===== config.mk =====
export PLATFORM = ihp-sg13g2
export DESIGN_NAME = iir_mac_sequencer_flat
export DESIGN_NICKNAME = d
export VERILOG_FILES = /design/src/rtl/iir_mac_sequencer_if.sv /design/src/rtl/iir_mac_sequencer.sv /design/src/flat_wrapper.sv
export SDC_FILE = /design/constraint.sdc
export NUM_CORES = 2
export LEC_CHECK = 0
export BUFFER_PORTS_ARGS = -buffer_cell sg13g2_buf_1
export CAP_MARGIN = 5
export CORE_ASPECT_RATIO = 1.25
export CORE_MARGIN = 24
export CORE_UTILIZATION = 39
export DETAILED_ROUTE_END_ITERATION = 10
export MAX_ROUTING_LAYER = Metal4
export PLACE_DENSITY = 0.62
export RECOVER_POWER = 50
export SLEW_MARGIN = 30
export SYNTH_ARGS = -nofsm -noshare
export SYNTH_HDL_FRONTEND = slang
export SYNTH_SLANG_ARGS = --single-unit

===== constraint.sdc =====
create_clock -name clk -period 13.3 [get_ports clk]
set_clock_uncertainty 0.05 [all_clocks]
set_input_delay 2.66 -clock clk [delete_from_list [all_inputs] [get_ports clk]]
set_output_delay 2.66 -clock clk [all_outputs]
set_load 0.02 [all_outputs]

===== src/rtl/iir_mac_sequencer_if.sv =====
// Sample, result and coefficient-configuration signals of the IIR MAC sequencer.
// slave is the sequencer side and master is the source/sink side.
interface iir_mac_sequencer_if #(
    parameter int NBinput  = 32,
    parameter int NBoutput = 64,
    parameter int NBcoef   = 16,
    parameter int NTAPS    = 4
);
    localparam int AW = (NTAPS > 1) ? $clog2(NTAPS) : 1;

    logic                       in_valid;
    logic                       in_ready;
    logic signed [NBinput-1:0]  X;
    logic                       out_valid;
    logic                       out_ready;
    logic signed [NBoutput-1:0] Y;
    logic                       coef_we;
    logic [AW-1:0]              coef_addr;
    logic signed [NBcoef-1:0]   coef_wdata;
    logic                       hist_clr;
    logic                       cfg_err;
    logic                       busy;

    modport slave (
        input  in_valid, X, out_ready, coef_we, coef_addr, coef_wdata, hist_clr,
        output in_ready, out_valid, Y, cfg_err, busy
    );

    modport master (
        output in_valid, X, out_ready, coef_we, coef_addr, coef_wdata, hist_clr,
        input  in_ready, out_valid, Y, cfg_err, busy
    );
endinterface


===== src/rtl/iir_mac_sequencer.sv =====
// Time-multiplexed IIR section: one shared multiply-accumulate stepped over the
// feedforward taps, then two shifted feedback terms, then a held output.
module iir_mac_sequencer #(
    parameter int NBinput           = 32,
    parameter int NBoutput          = 64,
    parameter int NBcoef            = 16,
    parameter int NTAPS             = 4,
    parameter int B_RESET [NTAPS]   = '{1, -1, 1, 1},
    parameter int SH1               = 2,
    parameter int SH2               = 4
) (
    input  logic                clk,
    input  logic                rst,
    iir_mac_sequencer_if.slave  bus
);
    localparam int AW = (NTAPS > 1) ? $clog2(NTAPS) : 1;
    localparam logic [AW:0] NTAPS_W = (AW + 1)'(NTAPS);
    localparam logic [AW-1:0] LAST_IDX = AW'(NTAPS - 1);

    localparam logic [2:0] S_IDLE = 3'd0;
    localparam logic [2:0] S_MAC  = 3'd1;
    localparam logic [2:0] S_FB1  = 3'd2;
    localparam logic [2:0] S_FB2  = 3'd3;
    localparam logic [2:0] S_OUT  = 3'd4;

    logic [2:0]                  state_reg, state_next;
    logic [AW-1:0]               idx_reg, idx_next;
    logic signed [NBoutput-1:0]  acc_reg, acc_next;
    logic signed [NBcoef-1:0]    coef_reg [NTAPS];
    logic signed [NBinput-1:0]   x_hist_reg [NTAPS];
    logic signed [NBoutput-1:0]  y_hist_reg [2];

    logic is_idle, accept, addr_ok, coef_wr, clr, out_fire;
    logic signed [NBcoef-1:0]    coef_sel;
    logic signed [NBinput-1:0]   x_sel;
    logic signed [NBoutput-1:0]  coef_ext, x_ext, mac_prod;

    assign is_idle  = (state_reg == S_IDLE);
    assign accept   = is_idle && bus.in_valid;
    assign addr_ok  = ({1'b0, bus.coef_addr} < NTAPS_W);
    assign coef_wr  = is_idle && bus.coef_we && addr_ok;
    assign clr      = is_idle && bus.hist_clr;
    assign out_fire = (state_reg == S_OUT) && bus.out_ready;

    assign bus.in_ready  = is_idle;
    assign bus.out_valid = (state_reg == S_OUT);
    assign bus.Y         = acc_reg;
    assign bus.busy      = !is_idle;
    assign bus.cfg_err   = (!is_idle && (bus.coef_we || bus.hist_clr)) ||
                           (bus.coef_we && !addr_ok);

    // Both operands widened to the accumulator width so the product wraps mod 2^NBoutput.
    assign coef_sel = coef_reg[idx_reg];
    assign x_sel    = x_hist_reg[idx_reg];
    assign coef_ext = {{(NBoutput - NBcoef){coef_sel[NBcoef-1]}}, coef_sel};
    assign x_ext    = {{(NBoutput - NBinput){x_sel[NBinput-1]}}, x_sel};
    assign mac_prod = coef_ext * x_ext;

    always_comb begin
        state_next = state_reg;
        idx_next   = idx_reg;
        acc_next   = acc_reg;
        case (state_reg)
            S_IDLE: begin
                if (accept) begin
                    acc_next   = '0;
                    idx_next   = '0;
                    state_next = S_MAC;
                end
            end
            S_MAC: begin
                acc_next = acc_reg + mac_prod;
                idx_next = idx_reg + 1'b1;
                if (idx_reg == LAST_IDX) begin
                    state_next = S_FB1;
                end
            end
            S_FB1: begin
                acc_next   = acc_reg + (y_hist_reg[0] >>> SH1);
                state_next = S_FB2;
            end
            S_FB2: begin
                acc_next   = acc_reg + (y_hist_reg[1] >>> SH2);
                state_next = S_OUT;
            end
            S_OUT: begin
                if (bus.out_ready) begin
                    state_next = S_IDLE;
                end
            end
            default: state_next = S_IDLE;
        endcase
    end

    always_ff @(posedge clk) begin
        if (rst) begin
            state_reg <= S_IDLE;
            idx_reg   <= '0;
            acc_reg   <= '0;
        end else begin
            state_reg <= state_next;
            idx_reg   <= idx_next;
            acc_reg   <= acc_next;
        end
    end

    // A clear and an accept in the same cycle leave only the new sample in the history.
    for (genvar gi = 0; gi < NTAPS; gi++) begin : g_taps
        always_ff @(posedge clk) begin
            if (rst) begin
                coef_reg[gi] <= NBcoef'(B_RESET[gi]);
            end else if (coef_wr && (bus.coef_addr == AW'(gi))) begin
                coef_reg[gi] <= bus.coef_wdata;
            end
        end

        if (gi == 0) begin : g_head
            always_ff @(posedge clk) begin
                if (rst) begin
                    x_hist_reg[gi] <= '0;
                end else if (accept) begin
                    x_hist_reg[gi] <= bus.X;
                end else if (clr) begin
                    x_hist_reg[gi] <= '0;
                end
            end
        end else begin : g_tail
            always_ff @(posedge clk) begin
                if (rst || clr) begin
                    x_hist_reg[gi] <= '0;
                end else if (accept) begin
                    x_hist_reg[gi] <= x_hist_reg[gi-1];
                end
            end
        end
    end

    always_ff @(posedge clk) begin
        if (rst || clr) begin
            y_hist_reg[0] <= '0;
            y_hist_reg[1] <= '0;
        end else if (out_fire) begin
            y_hist_reg[1] <= y_hist_reg[0];
            y_hist_reg[0] <= acc_reg;
        end
    end
endmodule

===== src/flat_wrapper.sv =====
// flat-port wrapper written by rule: the top's interface ports become plain ports
module iir_mac_sequencer_flat 
#(
    parameter int NBinput           = 32,
    parameter int NBoutput          = 64,
    parameter int NBcoef            = 16,
    parameter int NTAPS             = 4,
    parameter int B_RESET [NTAPS]   = '{1, -1, 1, 1},
    parameter int SH1               = 2,
    parameter int SH2               = 4
)
  (clk, rst, bus_in_valid, bus_X, bus_out_ready, bus_coef_we, bus_coef_addr, bus_coef_wdata, bus_hist_clr, bus_in_ready, bus_out_valid, bus_Y, bus_cfg_err, bus_busy);
  iir_mac_sequencer_if #(.NBinput(NBinput), .NBoutput(NBoutput), .NBcoef(NBcoef), .NTAPS(NTAPS)) bus_i ();
  input  logic clk;
  input  logic rst;
  input wire logic [$bits(bus_i.in_valid)-1:0] bus_in_valid;
  input wire logic [$bits(bus_i.X)-1:0] bus_X;
  input wire logic [$bits(bus_i.out_ready)-1:0] bus_out_ready;
  input wire logic [$bits(bus_i.coef_we)-1:0] bus_coef_we;
  input wire logic [$bits(bus_i.coef_addr)-1:0] bus_coef_addr;
  input wire logic [$bits(bus_i.coef_wdata)-1:0] bus_coef_wdata;
  input wire logic [$bits(bus_i.hist_clr)-1:0] bus_hist_clr;
  output wire logic [$bits(bus_i.in_ready)-1:0] bus_in_ready;
  output wire logic [$bits(bus_i.out_valid)-1:0] bus_out_valid;
  output wire logic [$bits(bus_i.Y)-1:0] bus_Y;
  output wire logic [$bits(bus_i.cfg_err)-1:0] bus_cfg_err;
  output wire logic [$bits(bus_i.busy)-1:0] bus_busy;
  assign bus_i.in_valid = bus_in_valid;
  assign bus_i.X = bus_X;
  assign bus_i.out_ready = bus_out_ready;
  assign bus_i.coef_we = bus_coef_we;
  assign bus_i.coef_addr = bus_coef_addr;
  assign bus_i.coef_wdata = bus_coef_wdata;
  assign bus_i.hist_clr = bus_hist_clr;
  assign bus_in_ready = bus_i.in_ready;
  assign bus_out_valid = bus_i.out_valid;
  assign bus_Y = bus_i.Y;
  assign bus_cfg_err = bus_i.cfg_err;
  assign bus_busy = bus_i.busy;
  iir_mac_sequencer #(.NBinput(NBinput), .NBoutput(NBoutput), .NBcoef(NBcoef), .NTAPS(NTAPS), .B_RESET(B_RESET), .SH1(SH1), .SH2(SH2)) u_core (.clk(clk), .rst(rst), .bus(bus_i));
endmodule

==> results.yml <==
sta:
  slew_violations: 0
  finalSetupViolCount: 0
  rsz0062_at_grt: "false"
  relSlewSlack: 0.574
  min_period_ns: 10.66
  tightestPinTransition_ns: 1.07
  hold-worst-slack_ns: 0.247
  fanout_violations: 0
  hold_viol: 0
  setup_tns_ns: 0
  setup_slack_ns: 2.64
  fmax_ghz: 0.0938
  period_share: 0.801
final_layout:
  drive_gt1_frac: 0.0177
  num-fill-cells: 13762
  largest_register_ffs: 128
  area.growth.synth_to_final_pct: 3.60
  antenna_cells: 0
  nets: 7185
hold_path:
  holdPathEnd: "u_core.coef_reg[0][5]$_SDFFCE_PN0P_"
  hp-start: "u_core.coef_reg[0][5]$_SDFFCE_PN0P_"
  hp-class: "flop to flop"
  hold_path_depth: 2
yosys:
  ys_warn_count: 1
  syn_area_per_cell_um2: 12.4
  synth_most_common_cell: "nand2_1"
  ys_seq_area_frac: 0.224
  synthCells: 6795
  ys_types: 45
  synth_top_area_frac: 0.224
  synth_area_leader_cell: "dfrbpq_1"
  yosys-top-cells-area: "dfrbpq_1 (22%), xnor2_1 (14%), nand2_1 (8.2%)"
  syn_area_um2: 84400
  synth_common_cells: "nand2_1 (959), xnor2_1 (785), o21ai_1 (590)"
  synthFlopType: "dfrbpq_1"
  ys_ff_latch: 385
power:
  power_density_nw_per_um2: 51.4
  leakage_nw: 8200
  max-vdd-ir-drop_v: 0.00337
clocking:
  cts_max_level: 3
  cts_buffers: 58
  tritoncts: "done"
  cts.repair.resized: 0
  clockBufferDepth: 3
  clkSinkCount: 385
  cts_hold_buf: 0
  root_buffer: "buf_16"
  clkTransAtPathRegs_ns: 0.02
  post-cts-setup-buffer-count: 0
  insertion_delay_ns: 0.31
setup_path:
  arrival_ns: 10.79
  cpMaxStageDelayCell: "a221oi_1"
  critPathMaxFanout: 8
  critPathCaptureType: "flop"
  crit_family: "compound AO/OA/AOI/OAI gates"
  r2r_slack_ns: 2.64
  crit_top_cell: "o21ai_1"
  cp_slowest_stage_delay_ns: 0.48
  crit_type: "flop to flop"
  r2r_end: "u_core.bus.Y[62]$_SDFFE_PP0P_"
  crit_buf_inv: 7
  startpoint_type: "flop"
  worstRegToRegCells: 58
  crit_required_ns: 13.43
die:
  die_w_um: 464
  tapcell.inserted: 0
  core_area_um2: 214000
  ios: 124
  initial_core_util: 0.395
  dieArea_um2: 264000
  die_h_um: 568
  rows: 136
detailed_routing:
  vias: 43747
  drt_first_pass_iters: 5
  ant_nets: 0
  wirelength_um: 173000
  viasPerCell: 6.13
  drc_errors: 0
  route.detailed.wl_per_inst_um: 24.3
  drt_iter0_drc: 2039
grt:
  grt_pass1_wl_um: 272000
  grt-ovfl-total: 0
  grt_start_max_net_pins: 9
  antenna_found_initial: 0
  grt_use_total: 0.114
  grt_pass1_vias: 42780
outcome:
  status: "completed"
flow_run:
  max-cap-violations: 0
placement:
  portBuffers: 123
  hpwl_um: 145000
  place_ws_ns: 2.68
  gp_congestion: 0.607
==> power by group <==
part | switching [mW] | internal [mW] | total, mW
sequential | 0.0490 | 1.63 | 1.68
clock | 0.367 | 0.710 | 1.08
combinational | 1.08 | 0.642 | 1.72
==> cell families (layout without fill, tap and decap cells) <==
logic type | after synthesis | in the layout | share of synthesized area
and+or+nand+nor | 2384 | 2384 | 0.236
AOI/OAI and AO/OA | 1719 | 1719 | 0.208
buffers and inverters | 1112 | 1070 | 0.109
xor gates and xnor gates | 1042 | 1042 | 0.179
DFF | 385 | 385 | 0.224
muxes | 152 | 152 | 0.0443
other | 1 | 385 | 0.0000860
==> tightest hold or removal path: stages (launching register included) <==
cell and delay (ns):
dfrbpq_1 0.17, nand2b_1 0.04, o21ai_1 0.05
==> area by class of cell <==
| cell class | instances | area [um^2] | share of cell area |
|---|---|---|---|
| multi-input combinational | 5297 | 56300 | 0.644 |
| sequential | 385 | 18900 | 0.216 |
| tie | 385 | 2790 | 0.0320 |
| timing repair buffer | 557 | 4040 | 0.0462 |
| clock buffer | 65 | 2950 | 0.0337 |
| inverter | 445 | 2430 | 0.0277 |
| clock inverter | 3 | 23.6 | 0.000270 |
==> through the flow <==
stage / power (mW) / instances / utilization / area (um^2)
6_report: 4.49 / 7137 / 0.409 / 87400
5_1_grt: 4.75 / 7137 / 0.409 / 87400
4_1_cts: 4.50 / 7137 / 0.409 / 87400
3_5_place_dp: 3.41 / 7069 / 0.395 / 84500
3_3_place_gp: 3.38 / 7069 / 0.395 / 84500
2_1_floorplan: 3.16 / 7179 / - / 87200
==> routing by layer <==
layer,routed length [um],track usage,share of wire,vias up
Metal5,0,-,0,-
Metal1,-,-,-,23256
Metal2,87900,0.196,0.51,19570
Metal4,6460,0.00243,0.037,0
Metal3,79100,0.138,0.46,921
==> worst max-delay path by stage <==
stage,from,to,slack [ns],cells after the start
final,flop,u_core.bus.Y[62]$_SDFFE_PP0P_,2.64,58
after global routing,flop,u_core.bus.Y[62]$_SDFFE_PP0P_,1.66,56
after CTS,flop,u_core.bus.Y[62]$_SDFFE_PP0P_,2.67,58
after detailed placement,flop,u_core.bus.Y[62]$_SDFFE_PP0P_,2.68,58
after global placement,flop,u_core.bus.Y[62]$_SDFFE_PP0P_,2.81,56
after floorplan,flop,u_core.bus.Y[62]$_SDFFE_PP0P_,5.55,64
==> layout by cell type (no fill, tap or decap), types with 136 or more instances in the layout <==
cell	synthesis	final
a22oi_1	376	376
xor2_1	257	257
nor2_1	457	457
xnor2_1	785	785
inv_1	443	444
o21ai_1	590	590
nand2_1	959	959
a21oi_1	451	451
a21o_1	204	204
nand2b_1	136	136
tiehi	1	385
dfrbpq_1	385	385
buf_1	392	557
Note: power is estimated with default switching activity, not from simulation.
